`src/rtl/prach_pkg.sv`:
```
// prach_pkg: shared state encoding and default widths for the PRACH buffer stages
// No ports. Provides cp_state_e and the default CP/sequence counter widths.
package prach_pkg;
  typedef enum logic [1:0] {IDLE, CP, SEQ} cp_state_e;
  localparam int CP_W_DEF  = 14;
  localparam int SEQ_W_DEF = 16;
  localparam int WIDTH_DEF = 144;
endpackage

```
`src/rtl/prach_buffer_out_reg.sv`:
```
// prach_buffer_out_reg: 1-deep valid/ready pipeline register
// Ports: clk, rst_n (async active-low); in_valid/in_data/in_ready upstream side;
//        out_valid/out_data/out_ready downstream side.
module prach_buffer_out_reg #(
  parameter int W = 145
) (
  input  logic         clk,
  input  logic         rst_n,
  input  logic         in_valid,
  input  logic [W-1:0] in_data,
  output logic         in_ready,
  output logic         out_valid,
  output logic [W-1:0] out_data,
  input  logic         out_ready
);
  // Ready whenever the slot is empty or draining this cycle, so a drain and a
  // reload can share one cycle.
  assign in_ready = ~out_valid | out_ready;
  always_ff @(posedge clk or negedge rst_n) begin
    if (!rst_n) begin
      out_valid <= 1'b0;
      out_data  <= '0;
    end else if (in_ready) begin
      out_valid <= in_valid;
      out_data  <= in_valid ? in_data : out_data;
    end
  end
endmodule

```
`src/rtl/prach_buffer_cp_remove.sv`:
```
// prach_buffer_cp_remove: strip cyclic prefix and inter-occasion beats from the PRACH sample stream
// Ports: clk, rst_n (async active-low); cfg_cp_len/cfg_seq_len latched on accepted sop;
//        s_valid/s_data/s_sop/s_ready input stream; m_valid/m_data/m_last/m_ready to FIFO;
//        busy (in CP or SEQ), err_trunc (sop before occasion completed), err_cnt.
// Build option: define PRACH_CP_ERR_CNT_EN for a saturating truncation counter on err_cnt;
//               otherwise err_cnt is tied to zero.
module prach_buffer_cp_remove
  import prach_pkg::*;
#(
  parameter int WIDTH = WIDTH_DEF,
  parameter int CP_W  = CP_W_DEF,
  parameter int SEQ_W = SEQ_W_DEF
) (
  input  logic             clk,
  input  logic             rst_n,
  input  logic [CP_W-1:0]  cfg_cp_len,
  input  logic [SEQ_W-1:0] cfg_seq_len,
  input  logic             s_valid,
  input  logic [WIDTH-1:0] s_data,
  input  logic             s_sop,
  output logic             s_ready,
  output logic             m_valid,
  output logic [WIDTH-1:0] m_data,
  output logic             m_last,
  input  logic             m_ready,
  output logic             busy,
  output logic             err_trunc,
  output logic [15:0]      err_cnt
);
  cp_state_e        state;
  logic [CP_W-1:0]  cp_rem;
  logic [SEQ_W-1:0] seq_rem;
  logic             out_rdy, acc, sop_acc, trunc, fwd, fwd_last;
  // A sop with zero CP forwards immediately, so it needs the output slot too.
  assign s_ready  = out_rdy | ~(state == SEQ | (s_sop & cfg_cp_len == '0));
  assign acc      = s_valid & s_ready;
  assign sop_acc  = acc & s_sop;
  assign trunc    = sop_acc & state != IDLE;
  assign fwd      = sop_acc ? (cfg_cp_len == '0 & cfg_seq_len != '0) : acc & state == SEQ;
  assign fwd_last = s_sop ? cfg_seq_len == SEQ_W'(1) : seq_rem == SEQ_W'(1);
  assign busy     = state != IDLE;
  // cp_rem counts CP beats still to drop; seq_rem counts sequence beats still to forward.
  always_ff @(posedge clk or negedge rst_n) begin
    if (!rst_n) begin
      state     <= IDLE;
      cp_rem    <= '0;
      seq_rem   <= '0;
      err_trunc <= 1'b0;
    end else begin
      err_trunc <= trunc;
      if (sop_acc) begin
        if (cfg_cp_len != '0) begin
          cp_rem  <= cfg_cp_len - CP_W'(1);
          seq_rem <= cfg_seq_len;
          state   <= cfg_cp_len != CP_W'(1) ? CP : (cfg_seq_len != '0 ? SEQ : IDLE);
        end else begin
          cp_rem  <= '0;
          seq_rem <= cfg_seq_len == '0 ? '0 : cfg_seq_len - SEQ_W'(1);
          state   <= cfg_seq_len > SEQ_W'(1) ? SEQ : IDLE;
        end
      end else if (acc & state == CP) begin
        cp_rem <= cp_rem - CP_W'(1);
        if (cp_rem == CP_W'(1)) state <= seq_rem != '0 ? SEQ : IDLE;
      end else if (acc & state == SEQ) begin
        seq_rem <= seq_rem - SEQ_W'(1);
        if (seq_rem == SEQ_W'(1)) state <= IDLE;
      end
    end
  end
`ifdef PRACH_CP_ERR_CNT_EN
  always_ff @(posedge clk or negedge rst_n) begin
    if (!rst_n) err_cnt <= '0;
    else if (trunc & err_cnt != 16'hFFFF) err_cnt <= err_cnt + 16'd1;
  end
`else
  assign err_cnt = '0;
`endif
  prach_buffer_out_reg #(.W(WIDTH + 1)) u_out (
    .clk       (clk),
    .rst_n     (rst_n),
    .in_valid  (fwd),
    .in_data   ({fwd_last, s_data}),
    .in_ready  (out_rdy),
    .out_valid (m_valid),
    .out_data  ({m_last, m_data}),
    .out_ready (m_ready)
  );
endmodule

```
`config.mk`:
```
export PLATFORM = asap7
export DESIGN_NAME = prach_buffer_cp_remove
export DESIGN_NICKNAME = d
export VERILOG_FILES = /design/src/rtl/prach_pkg.sv /design/src/rtl/prach_buffer_out_reg.sv /design/src/rtl/prach_buffer_cp_remove.sv
export SDC_FILE = /design/constraint.sdc
export NUM_CORES = 1
export LEC_CHECK = 0
export ABC_AREA = 1
export BUFFER_PORTS_ARGS = -buffer_cell BUFx2_ASAP7_75t_R
export CORE_AREA = 1.2 1.2 24.6 24.8
export CORNER = WC
export CTS_BUF_LIST = BUFx8_ASAP7_75t_R
export DETAILED_ROUTE_END_ITERATION = 10
export DIE_AREA = 0 0 25.8 26
export PLACE_DENSITY = 0.61
export SYNTH_ARGS = -nofsm -noshare
export SYNTH_HDL_FRONTEND = slang
export SYNTH_HIERARCHICAL = 1
export SYNTH_MINIMUM_KEEP_SIZE = 0
export SYNTH_SLANG_ARGS = --single-unit
```
`constraint.sdc`:
```
# times in ps, capacitances in fF
create_clock -name clk -period 680 [get_ports clk]
set_input_delay 0 -clock clk [delete_from_list [all_inputs] [get_ports clk]]
set_output_delay 0 -clock clk [all_outputs]
set_load 0.5 [all_outputs]
```
Word level (Yosys, flattened, before mapping) --
Index checks and enable logic that the tools add are counted.
Operators by class: muxes and demuxes 20, reduce and logical (&&, ||, !) cells 13, bitwise gates (word level) 12, add/sub/neg operators 4, magnitude comparators 1, equal/unequal tests 8
Operator list (number):
- $mux 16 | 5
- $mux 14 | 3
- $eq 16x1->1 const B | 2
- $reduce_bool 16->1 | 2
- $sub 16x1->16 const B | 2
- $sub 14x1->14 const B | 2
- $mux 2 | 10
- $gt 16x1->1 const B | 1
- $logic_not 16->1 | 1
- $eq 14x1->1 const B | 1
- $logic_not 14->1 | 1
- $ne 14x1->1 const B | 1
- $reduce_bool 14->1 | 1
- $and 1x1->1 | 7
- $reduce_bool 2->1 | 3
- $reduce_bool 3->1 | 2
- $reduce_and 2->1 | 2
- $ne 3x2->1 const B | 1
- $or 1x1->1 | 3
- $reduce_and 3->1 | 1
- $eq 2x1->1 const B | 1
- $eq 2x2->1 const B | 1
- $mux 1 | 2
- $ne 2x2->1 const B | 1
- $not 1->1 | 2
Storage, ports and cells: word-level logic and storage cells 64, flip-flop bits (word level) 179, output and inout bits 165, input port bits 179

Longest topological paths before layout --
Gate-level depths: netlist (run 1).
depth after elaboration 10, mapped depth 14, mapped depth without buffers 11

Cells and area by module --
The synthesis (run 1) kept the hierarchy.
By module, submodules not included:
- prach_buffer_out_reg | area each 107.994 µm², cells each 781, instances 1
- prach_buffer_cp_remove | area each 54.077 µm², cells each 457, instances 1

Worst setup path after synthesis (run 1) --
OpenSTA, ideal clock, no wires.
path type register to register, from register u_out.out_valid, to register u_out.out_data[10], cell stages (with the launch flop) 15, setup slack 71.0 ps, arrival 570.9 ps, clock period less this slack 609.0 ps, path buffers 5, path through DFFASRHQNx1 > NOR2x1 > BUFx6f > INVx1 > NOR2x2 > AOI21x1 > BUFx3 > NAND2x1 > BUFx2 > AOI21x1 > INVx1 > BUFx4f > BUFx3 > OAI21x1 > OAI21x1
On the way: longest elaborated chain between the ends 7, elaborated cells on any way between the ends 8, classes of those cells mux: 1; bitwise: 6; reduce/logical: 1
RTL lines:
- start: declaration | RTL line prach_buffer_out_reg.sv:12 | output logic out_valid,
- start signal: assignment | RTL line prach_buffer_out_reg.sv:24 | out_valid <= in_valid;
- $not 1->1 * | RTL line prach_buffer_out_reg.sv:18 | assign in_ready = ~out_valid | out_ready;
- $or 1x1->1 * | RTL line prach_buffer_out_reg.sv:18
- via out_rdy | RTL line prach_buffer_cp_remove.sv:33 | logic out_rdy, acc, sop_acc, trunc, fwd, fwd_last;
- $or 1x1->1 * | RTL line prach_buffer_cp_remove.sv:35 | assign s_ready = out_rdy | ~(state == SEQ | (s_sop & cfg_cp_len == '0));
- $and 1x1->1 * | RTL line prach_buffer_cp_remove.sv:36 | assign acc = s_valid & s_ready;
- $and 1x1->1 (on tied branches) | RTL line prach_buffer_cp_remove.sv:39, prach_buffer_cp_remove.sv:37
- $mux 1 * | RTL line prach_buffer_cp_remove.sv:39 | assign fwd = sop_acc ? (cfg_cp_len == '0 & cfg_seq_len != '0) : acc & state == SEQ;
- via fwd | RTL line prach_buffer_cp_remove.sv:33
- $reduce_and 2->1 (no line) *
- end signal: assignment | RTL line prach_buffer_out_reg.sv:25 | out_data <= in_valid ? in_data : out_data;
- end: declaration | RTL line prach_buffer_out_reg.sv:13 | output logic [W-1:0] out_data,
The timed path passes the listed nets; every way through them passes the cells marked *. A chain may end at the register's enable or synchronous reset.

Worst setup path in the final report (run 1) --
from register state[0], to register u_out.out_data[104]
On the way: longest elaborated chain between the ends 8, elaborated cells on any way between the ends 9, classes of those cells eq/ne: 1; mux: 1; bitwise: 6; reduce/logical: 1
RTL lines:
- start: declaration | RTL line prach_buffer_cp_remove.sv:30 | cp_state_e state;
- start signal: assignment | RTL line prach_buffer_cp_remove.sv:55 | state <= cfg_cp_len != CP_W'(1) ? CP : (cfg_seq_len != '0 ? SEQ : IDLE);
- start signal: assignment | RTL line prach_buffer_cp_remove.sv:59 | state <= cfg_seq_len > SEQ_W'(1) ? SEQ : IDLE;
- start signal: assignment | RTL line prach_buffer_cp_remove.sv:63 | if (cp_rem == CP_W'(1)) state <= seq_rem != '0 ? SEQ : IDLE;
- $eq 2x2->1 * | RTL line prach_buffer_cp_remove.sv:35, prach_buffer_cp_remove.sv:39
- $or 1x1->1 | RTL line prach_buffer_cp_remove.sv:35
- $not 1->1 | RTL line prach_buffer_cp_remove.sv:35
- $or 1x1->1 | RTL line prach_buffer_cp_remove.sv:35
- $and 1x1->1 | RTL line prach_buffer_cp_remove.sv:36
- $and 1x1->1 (on tied branches) | RTL line prach_buffer_cp_remove.sv:39, prach_buffer_cp_remove.sv:37
- $mux 1 * | RTL line prach_buffer_cp_remove.sv:39
- via fwd | RTL line prach_buffer_cp_remove.sv:33
- $reduce_and 2->1 (no line) *
Marks and branches as above.

==> results_dict.tcl, run 1 <==
set metrics [dict create \
    rows 86 \
    pre_cts_slack_ps 105 \
    num_io_pins 344 \
    avgSynthCellArea_um2 0.131 \
    maxCapViolCount 0 \
    firstDrtPassIters 4 \
    route.final.wire_length_mm 4.56 \
    final_cells 2559 \
    cts_buffers 17 \
    clk-insertion-delay-late_ps 102 \
    grt_pass1_wl_mm 6.64 \
    syn_area_um2 162 \
    setup_violations 0 \
    synth-main-ff-cell "DFFASRHQNx1" \
    setup_tns_ps 0 \
    p_comb_share_pct 44.3 \
    cts_tree "built" \
    power.internal_mw 0.577 \
    drive_gt1_share_pct 47.0 \
    synth-adder-area-share_pct 0 \
    max_freq_mhz 1640 \
    status "finished clean" \
    seq_area_frac_synth_pct 41.9 \
    dr.first_iter.drc_count 268 \
    seq_area_um2 67.9 \
    endpoint_kind "flop" \
    multi_input_area_um2 70.5 \
    dieHeight_um 26 \
    clock_path_buffers 2 \
    hold_slack_ps 8.26 \
    peakVddDrop_mv 1.21 \
    r2r-end "u_out/out_data[104]" \
    switchingPower_mw 0.344 \
    final_cell_mix "BUFx2 (988), INVx1 (347), OAI21x1 (329)" \
    cts_sinks 179 \
    finalMaxSlewViolations 0 \
    critPathKind "reg -> reg" \
    fin_ws_ps 69.2 \
    timing.slew.headroom_pct 18.4 \
    clkPwrFrac_pct 20.7 \
    synth_xor_area_share_pct 2.57 \
    final_common_cell "BUFx2" \
    place_congestion 0.571 \
    startpoint_type "flop" \
    slowest_stage "DFFASRHQNx1" \
    cpPeakStageDelay_ps 119 \
    overflow 0 \
    hold_viol 0 \
    synth.top_cell.area_share_pct 41.9 \
    finClkSkew_ps 9.15 \
    power_mw 0.923 \
    dr_total_vias 14900 \
    synth_compound_area_share_pct 30.0 \
    nFillCells 2479 \
    cts-htree-levels 4 \
    rrSetupSlack_ps 69 \
    hold_class "in -> reg" \
    period_minus_slack_ps 611 \
    yosys.area_share.simple_pct 10.9 \
    fin_crit_sh_pct 89.8 \
    drcViolationCount 0 \
    crit_arrival_ps 681 \
    grt_usage_pct 7.68 \
    critPathMaxFanout 24 \
    seqPwrFrac_pct 35.0 \
    crit_path_cell_trace "INVx3 -> NOR2x2 -> NOR2x2 -> INVx1 -> NAND2x1 -> AOI21x1 -> INVx4 -> BUFx5 -> OAI21x1 -> OAI21x1 -> BUFx2" \
    synth_top_cell_by_area "DFFASRHQNx1" \
    io_buffers 327 \
    start_util_pct 29.9 \
    grt_pass1_vias 13200 \
    synth_seq_cells 179 \
    cts_setup_buffers 0 \
    r2r_start "state[0]" \
    core_area_um2 542 \
    syn_to_final_growth_pct 52.7 \
    dieArea_um2 671 \
    place_hpwl_mm 3.02 \
    crit_family "buffers and inverters" \
    synth_area_leaders "DFFASRHQNx1 (42%), OAI21x1 (24%), INVx1 (9.4%), NAND2x1 (3.1%), NOR2x1 (2.8%)" \
    cp_data_required_time_ps 750 \
    final_nets 2553 \
    worstHoldStart "cfg_seq_len[7]" \
    p_leak_nw 2420 \
    min_to "seq_rem[7]" \
    rsz0062_at_grt "no" \
    grt_max_degree 76 \
    wl_per_cell_um 1.78 \
    crit_buf_inv 5 \
    synth_comb_area_leader "compound AO/OA/AOI/OAI gates" \
    ant_nets 0 \
    post-place-cells 1875 \
    synth_warnings 33 \
    power_density_nw_per_um2 3730 \
    ys_async_sr_fraction_pct 100 \
    diodes 0 \
    reg2reg_depth 11 \
    die_w_um 25.8 \
    worst_pin_slew_ps 261 \
    path_clk_slew_ps 33 \
    syn_inst 1238 \
    min_delay_path_depth 5 \
    ys_types 33 \
    p_sw_share_pct 37.3 \
    root_buffer "BUFx8" \
    drt-vias-per-instance 5.83 \
]
[cells by family after synthesis]
logic type,count (synthesis)
AOI/OAI and AO/OA,422
xor gates and xnor gates,26
buffers and inverters,429
DFF,179
other,3
and+or+nand+nor,179
[tightest hold or removal path, delay by kind of cell]
kind	cells	cell delay (ps)
AOI/OAI and AO/OA	2	47
buffers and inverters	3	84
[metal layers]
| layer | vias up | routed length, um | track usage (%) |
|---|---|---|---|
| M1 | 5855 | - | - |
| M2 | 7967 | 1670 | 16.8 |
| M3 | 888 | 2310 | 15.4 |
| M4 | 205 | 408 | 3.18 |
| M5 | 4 | 183 | 2.19 |
| M6 | 2 | 0 | 0 |
| M7 | - | 0 | 0 |
[worst max-delay path by stage]
stage	startpoint	to	slack [ps]	depth (start not counted)
3_3_place_gp	state[0]	u_out/out_data[76]	114	10
6_report	state[0]	u_out/out_data[104]	69	11
4_1_cts	state[0]	u_out/out_data[78]	75	11
5_1_grt	state[0]	u_out/out_data[80]	42	11
2_1_floorplan	u_out/out_valid	u_out/out_data[10]	71	14
3_5_place_dp	state[0]	u_out/out_data[99]	105	10
[state kept, by name, summed over array words and instances, names as in the netlist]
name / flops
u_out/out_data: 145
seq_rem: 16
cp_rem: 14
state: 2
err_trunc: 1
u_out/out_valid: 1
[final cells by class]
type,count,area share (%)
inverter,350,6.22
multi-input combinational,627,28.5
tap,172,2.03
clock inverter,15,1.31
clock buffer,17,1.20
sequential,179,27.4
timing repair buffer,1004,29.9
tie,195,3.45
[Yosys cell counts, types with 4 or more instances]
library cell,n
INVx1,348
BUFx4f,5
BUFx3,13
AND3x1,13
AO21x1,29
BUFx2,34
OR3x1,5
OAI22x1,10
AND4x1,5
NOR2x1,52
NOR2x2,8
NAND2x1,57
AND2x2,18
BUFx6f,26
DFFASRHQNx1,179
OAI21x1,329
XOR2x2,23
AOI211x1,4
NAND3x1,13
OA21x2,26
AOI21x1,21
[power groups by stage]
stage / clock, mW / sequential, mW / combinational, mW
after detailed placement: 0 / 0.328 / 0.320
after global placement: 0 / 0.327 / 0.317
after global routing: 0.203 / 0.327 / 0.432
after CTS: 0.195 / 0.322 / 0.373
after floorplan: 0 / 0.323 / 0.229
final: 0.191 / 0.323 / 0.409
[what timing repair did]
action / in CTS / in global routing
resized for setup: 0 / 0
endpoints found under the hold margin: 249 / 152
hold buffers: 384 / 268
[stage by stage]
step	utilization, %	cell area (um2)
final	45.7	247
after global routing	45.7	247
after CTS	42.1	228
after detailed placement	35.7	194
after global placement	35.7	194
after floorplan	-	170
Power figures use the tool's default switching activity.
==> run 2: changes to the inputs <==
--- a/config.mk
+++ b/config.mk
@@ -7,11 +7,11 @@
 export LEC_CHECK = 0
 export ABC_AREA = 1
 export BUFFER_PORTS_ARGS = -buffer_cell BUFx2_ASAP7_75t_R
-export CORE_AREA = 1.2 1.2 24.6 24.8
+export CORE_AREA = 1.2 1.2 25.9 23.6
 export CORNER = WC
 export CTS_BUF_LIST = BUFx8_ASAP7_75t_R
 export DETAILED_ROUTE_END_ITERATION = 10
-export DIE_AREA = 0 0 25.8 26
+export DIE_AREA = 0 0 27.1 24.8
 export PLACE_DENSITY = 0.61
 export SYNTH_ARGS = -nofsm -noshare
 export SYNTH_HDL_FRONTEND = slang
==> constraint.sdc (replaced) <==
# times in ps, capacitances in fF
create_clock -name clk -period 680 [get_ports clk]
set_input_delay 102 -clock clk [delete_from_list [all_inputs] [get_ports clk]]
set_output_delay 102 -clock clk [all_outputs]
set_load 0.5 [all_outputs]
==> results_dict.tcl, run 2 (same netlist as run 1, synthesis figures left out) <==
set metrics [dict create \
    status "finished clean" \
    place_hpwl_mm 3.08 \
    largest_register_ff_count 145 \
    cts_resized 0 \
    grt_usage_pct 7.19 \
    timing.slew.headroom_pct 9.18 \
    top_register "u_out/out_data" \
    hold_class "in -> async" \
    top_regs "u_out/out_data x145, seq_rem x16, cp_rem x14" \
    max_freq_mhz 1680 \
    overflow 0 \
    rows 82 \
    critPathKind "reg -> reg" \
    clock_path_buffers 2 \
    grt_max_degree 69 \
    fin_crit_sh_pct 87.6 \
    cts_sinks 179 \
    wl_per_cell_um 2.09 \
    syn_to_final_growth_pct 23.0 \
    path_clk_slew_ps 30 \
    root_buffer "BUFx8" \
    final_nets 1907 \
    maxCapViolCount 0 \
    final_cell_mix "INVx1 (347), BUFx2 (340), OAI21x1 (329)" \
    r2r-end "u_out/out_data[99]" \
    finalMaxSlewViolations 0 \
    dieArea_um2 672 \
    io_buffers 327 \
    power_density_nw_per_um2 4130 \
    dr_total_vias 11800 \
    drt-vias-per-instance 6.21 \
    cts-htree-levels 4 \
    clk-insertion-delay-late_ps 100 \
    p_leak_nw 1780 \
    dr.first_iter.drc_count 172 \
    endpoint_kind "flop" \
    die_w_um 27.1 \
    diodes 0 \
    drcViolationCount 0 \
    final_common_cell "INVx1" \
    setup_tns_ps 0 \
    peakVddDrop_mv 1.61 \
    grt_pass1_vias 11100 \
    cts_buffers 17 \
    rsz0062_at_grt "no" \
    route.final.wire_length_mm 3.98 \
    grt_pass1_wl_mm 6.09 \
    post-place-cells 1873 \
    cp_data_required_time_ps 742 \
    rrSetupSlack_ps 84 \
    setup_violations 0 \
    hold_slack_ps 11.0 \
    cts_hold_buffers 0 \
    final_cells 1905 \
    crit_arrival_ps 658 \
    drive_gt1_share_pct 27.3 \
    r2r_start "state[0]" \
    hold_viol 0 \
    critPathMaxFanout 42 \
    core_area_um2 545 \
    place_congestion 0.563 \
    finClkSkew_ps 7.11 \
    period_minus_slack_ps 596 \
    ant_nets 0 \
    reg2reg_depth 10 \
    startpoint_type "flop" \
    cts_setup_buffers 0 \
    start_util_pct 29.7 \
    worst_pin_slew_ps 291 \
    firstDrtPassIters 4 \
    dieHeight_um 24.8 \
    cts_tree "built" \
    power_mw 0.822 \
    num_io_pins 344 \
]
-- run 2: how the worst max path moves through the flow --
stage	slack, ps	to	from	cells past startpoint
global placement	51	u_out/out_data[104]	cfg_seq_len[0]	10
floorplan	71	u_out/out_data[10]	u_out/out_valid	14
detailed placement	39	u_out/out_data[72]	cfg_seq_len[0]	10
CTS	93	u_out/out_data[13]	state[0]	11
finish	84	u_out/out_data[99]	state[0]	10
global route	65	u_out/out_data[13]	state[0]	11
-- run 2: area by class of cell --
class / instances / area [um2]
flip-flops and latches: 179 / 67.9
clock inverters: 14 / 2.08
well taps: 164 / 4.78
multi-input cells: 627 / 70.5
clock buffers: 18 / 3.15
fillers: 2670 / 346
tie cells: 195 / 8.53
repair buffers: 358 / 27.0
inverters: 350 / 15.4
-- run 2: metal layers --
metal / wire length [um] / share of wire (%) / up-vias / track usage [%]
M1: - / - / 4563 / -
M2: 1550 / 39 / 6390 / 16.3
M3: 1800 / 45 / 675 / 13.4
M4: 405 / 10 / 209 / 3.15
M5: 212 / 5.3 / 2 / 2.62
M6: 0 / 0 / 0 / 0
M7: 0 / 0 / - / 0
-- run 2: through the flow --
step / cell area [um2] / utilization (%) / worst slack, ps
finish: 199 / 36.6 / 84.0
global route: 199 / 36.6 / 65.2
CTS: 199 / 36.6 / 93.1
detailed placement: 194 / 35.6 / 39.1
global placement: 194 / 35.6 / 50.9
floorplan: 170 / - / 71.0
-- run 2: worst max-delay path, stage by stage (launching register included) --
cell	delay (ps)
DFFASRHQNx1	121
INVx3	28
NOR2x2	29
NOR2x2	38
NOR2x2	33
AOI21x1	34
NAND2x1	26
AOI21x1	42
OAI21x1	62
BUFx6f	65
OAI21x1	35
-- run 2: power breakdown --
part,internal (mW),switching [mW]
Combinational,0.141,0.176
Clock,0.0806,0.101
Sequential,0.290,0.0314
Total,0.512,0.308
==> run 3: changes to the inputs <==
--- a/config.mk
+++ b/config.mk
@@ -5,13 +5,12 @@
 export SDC_FILE = /design/constraint.sdc
 export NUM_CORES = 1
 export LEC_CHECK = 0
-export ABC_AREA = 1
 export BUFFER_PORTS_ARGS = -buffer_cell BUFx2_ASAP7_75t_R
-export CORE_AREA = 1.2 1.2 25.9 23.6
+export CORE_AREA = 1.2 1.2 24.5 22.4
 export CORNER = WC
 export CTS_BUF_LIST = BUFx8_ASAP7_75t_R
 export DETAILED_ROUTE_END_ITERATION = 10
-export DIE_AREA = 0 0 27.1 24.8
+export DIE_AREA = 0 0 25.7 23.6
 export PLACE_DENSITY = 0.61
 export SYNTH_ARGS = -nofsm -noshare
 export SYNTH_HDL_FRONTEND = slang
==> results_dict.tcl, run 3 <==
set metrics [dict create \
    status "finished clean" \
    maxCapViolCount 0 \
    top_register "u_out/out_data" \
    dr_total_vias 12000 \
    fin_crit_sh_pct 87.9 \
    num_io_pins 344 \
    place_hpwl_mm 2.91 \
    io_buffers 327 \
    drcViolationCount 0 \
    root_buffer "BUFx8" \
    drt-vias-per-instance 7.26 \
    core_area_um2 483 \
    rsz0062_at_grt "no" \
    crit_arrival_ps 686 \
    seq_area_frac_synth_pct 46.9 \
    setup_violations 0 \
    cts_buffers 17 \
    timing.slew.headroom_pct 12.1 \
    clock_path_buffers 2 \
    hold_class "in -> async" \
    ys_types 42 \
    endpoint_kind "flop" \
    final_common_cell "BUFx2" \
    synth_warnings 33 \
    synth_area_leaders "DFFASRHQNx1 (47%), OA211x2 (12%), AO21x1 (7.6%), INVx1 (5.2%), BUFx2 (3.8%)" \
    cts_sinks 179 \
    dr.first_iter.drc_count 371 \
    worst_pin_slew_ps 281 \
    dieHeight_um 23.6 \
    synth.top_cell.area_share_pct 46.9 \
    diodes 0 \
    largest_register_ff_count 145 \
    critPathMaxFanout 67 \
    syn_to_final_growth_pct 24.8 \
    clk-insertion-delay-late_ps 98 \
    final_cell_mix "BUFx2 (337), DFFASRHQNx1 (179), TIEHIx1 (179)" \
    ant_nets 0 \
    startpoint_type "flop" \
    overflow 0 \
    max_freq_mhz 1670 \
    final_nets 1664 \
    peakVddDrop_mv 1.15 \
    top_regs "u_out/out_data x145, seq_rem x16, cp_rem x14" \
    syn_area_um2 145 \
    die_w_um 25.7 \
    synth-main-ff-cell "DFFASRHQNx1" \
    syn_inst 1027 \
    route.final.wire_length_mm 4.05 \
    synth_seq_cells 179 \
    synth_top_cell_by_area "DFFASRHQNx1" \
    critPathKind "reg -> reg" \
    cp_data_required_time_ps 769 \
    rows 77 \
    start_util_pct 30.0 \
    p_leak_nw 1720 \
    firstDrtPassIters 5 \
    ys_async_sr_fraction_pct 100 \
    period_minus_slack_ps 597 \
    finalMaxSlewViolations 0 \
    setup_tns_ps 0 \
    finClkSkew_ps 6.48 \
    dieArea_um2 607 \
    cts-htree-levels 4 \
    grt_pass1_vias 10800 \
    path_clk_slew_ps 30 \
    grt_usage_pct 7.95 \
    hold_viol 0 \
    yosysMostFrequentCell "DFFASRHQNx1" \
    place_congestion 0.570 \
    ys_top_cells_by_count "DFFASRHQNx1 (179), INVx1 (172), OA211x2 (154)" \
    grt_pass1_wl_mm 6.14 \
    cts_tree "built" \
    wl_per_cell_um 2.45 \
    avgSynthCellArea_um2 0.141 \
    grt_max_degree 100 \
    fin_util_pct 37.4 \
    drive_gt1_share_pct 43.8 \
    power_density_nw_per_um2 4330 \
]
-- run 3: report_power, final --
part	switching [mW]	internal, mW	total (mW)
Sequential	0.0295	0.297	0.327
Clock	0.106	0.0831	0.189
Combinational	0.127	0.137	0.265
Total	0.263	0.517	0.782
-- run 3: cells by family (layout without fill, tap and decap cells) --
| family | Yosys count | in the layout | synth area share, % |
|---|---|---|---|
| AO/OA/AOI/OAI | 401 | 401 | 29.8 |
| buffers and inverters | 279 | 558 | 11.8 |
| flip-flops | 179 | 179 | 46.9 |
| AND/OR/NAND/NOR | 153 | 153 | 10.0 |
| XOR/XNOR | 12 | 12 | 1.33 |
| other | 3 | 195 | 0.0907 |
-- run 3: timing repair --
action,4_1_cts,5_1_grt
endpoints found under the hold margin,0,5
gates resized for setup,0,0
hold buffers,0,1
setup buffers,0,0
-- run 3: worst paths after layout --
kind / startpoint / endpoint / slack (ps) / depth (start not counted)
max in group asynchronous: rst_n / u_out/out_data[17] / 463 / 3
max: state[0] / u_out/out_data[139] / 83 / 7
max reg2reg: state[0] / u_out/out_data[139] / 83 / 7
min: rst_n / cp_rem[10] / 29 / 2
min reg2reg: cp_rem[2] / cp_rem[2] / 90 / 1
min in group clk: cfg_cp_len[0] / cp_rem[0] / 60 / 4
-- run 3: area by class of cell --
type	instances	area [um2]
clock inverter	14	2.87
timing repair buffer	354	26.4
fill	2356	302
inverter	172	7.52
tap	154	4.49
multi-input combinational	566	59.6
sequential	179	67.9
tie	195	8.53
clock buffer	18	3.15
-- run 3: metal layers --
| layer | track usage [%] | vias to the layer above | wire length (um) |
|---|---|---|---|
| M4 | 3.07 | 246 | 414 |
| M6 | 0 | 0 | 0 |
| M7 | 0 | - | 0 |
| M3 | 14.4 | 904 | 1820 |
| M2 | 18.4 | 6564 | 1560 |
| M1 | - | 4283 | - |
| M5 | 3.43 | 2 | 253 |
-- run 3: per-stage QoR --
stage	power [mW]	hold slack [ps]	area, um2	instances	setup WS (ps)
after floorplan	0.503	73.8	153	1219	46.2
after global placement	0.596	89.6	174	1619	45.5
after detailed placement	0.597	88.9	174	1619	40.1
after CTS	0.787	1.08	180	1651	125
after global routing	0.813	18.4	180	1652	74.5
final	0.782	29.3	180	1652	82.5
-- run 3: critical path, cell delays in order, from the launching register on --
cell and delay [ps]:
DFFASRHQNx1 123, INVx1 47, OA211x2 66, AO32x1 56, AND2x2 48, BUFx6f 46, OA211x2 108, AO21x2 42
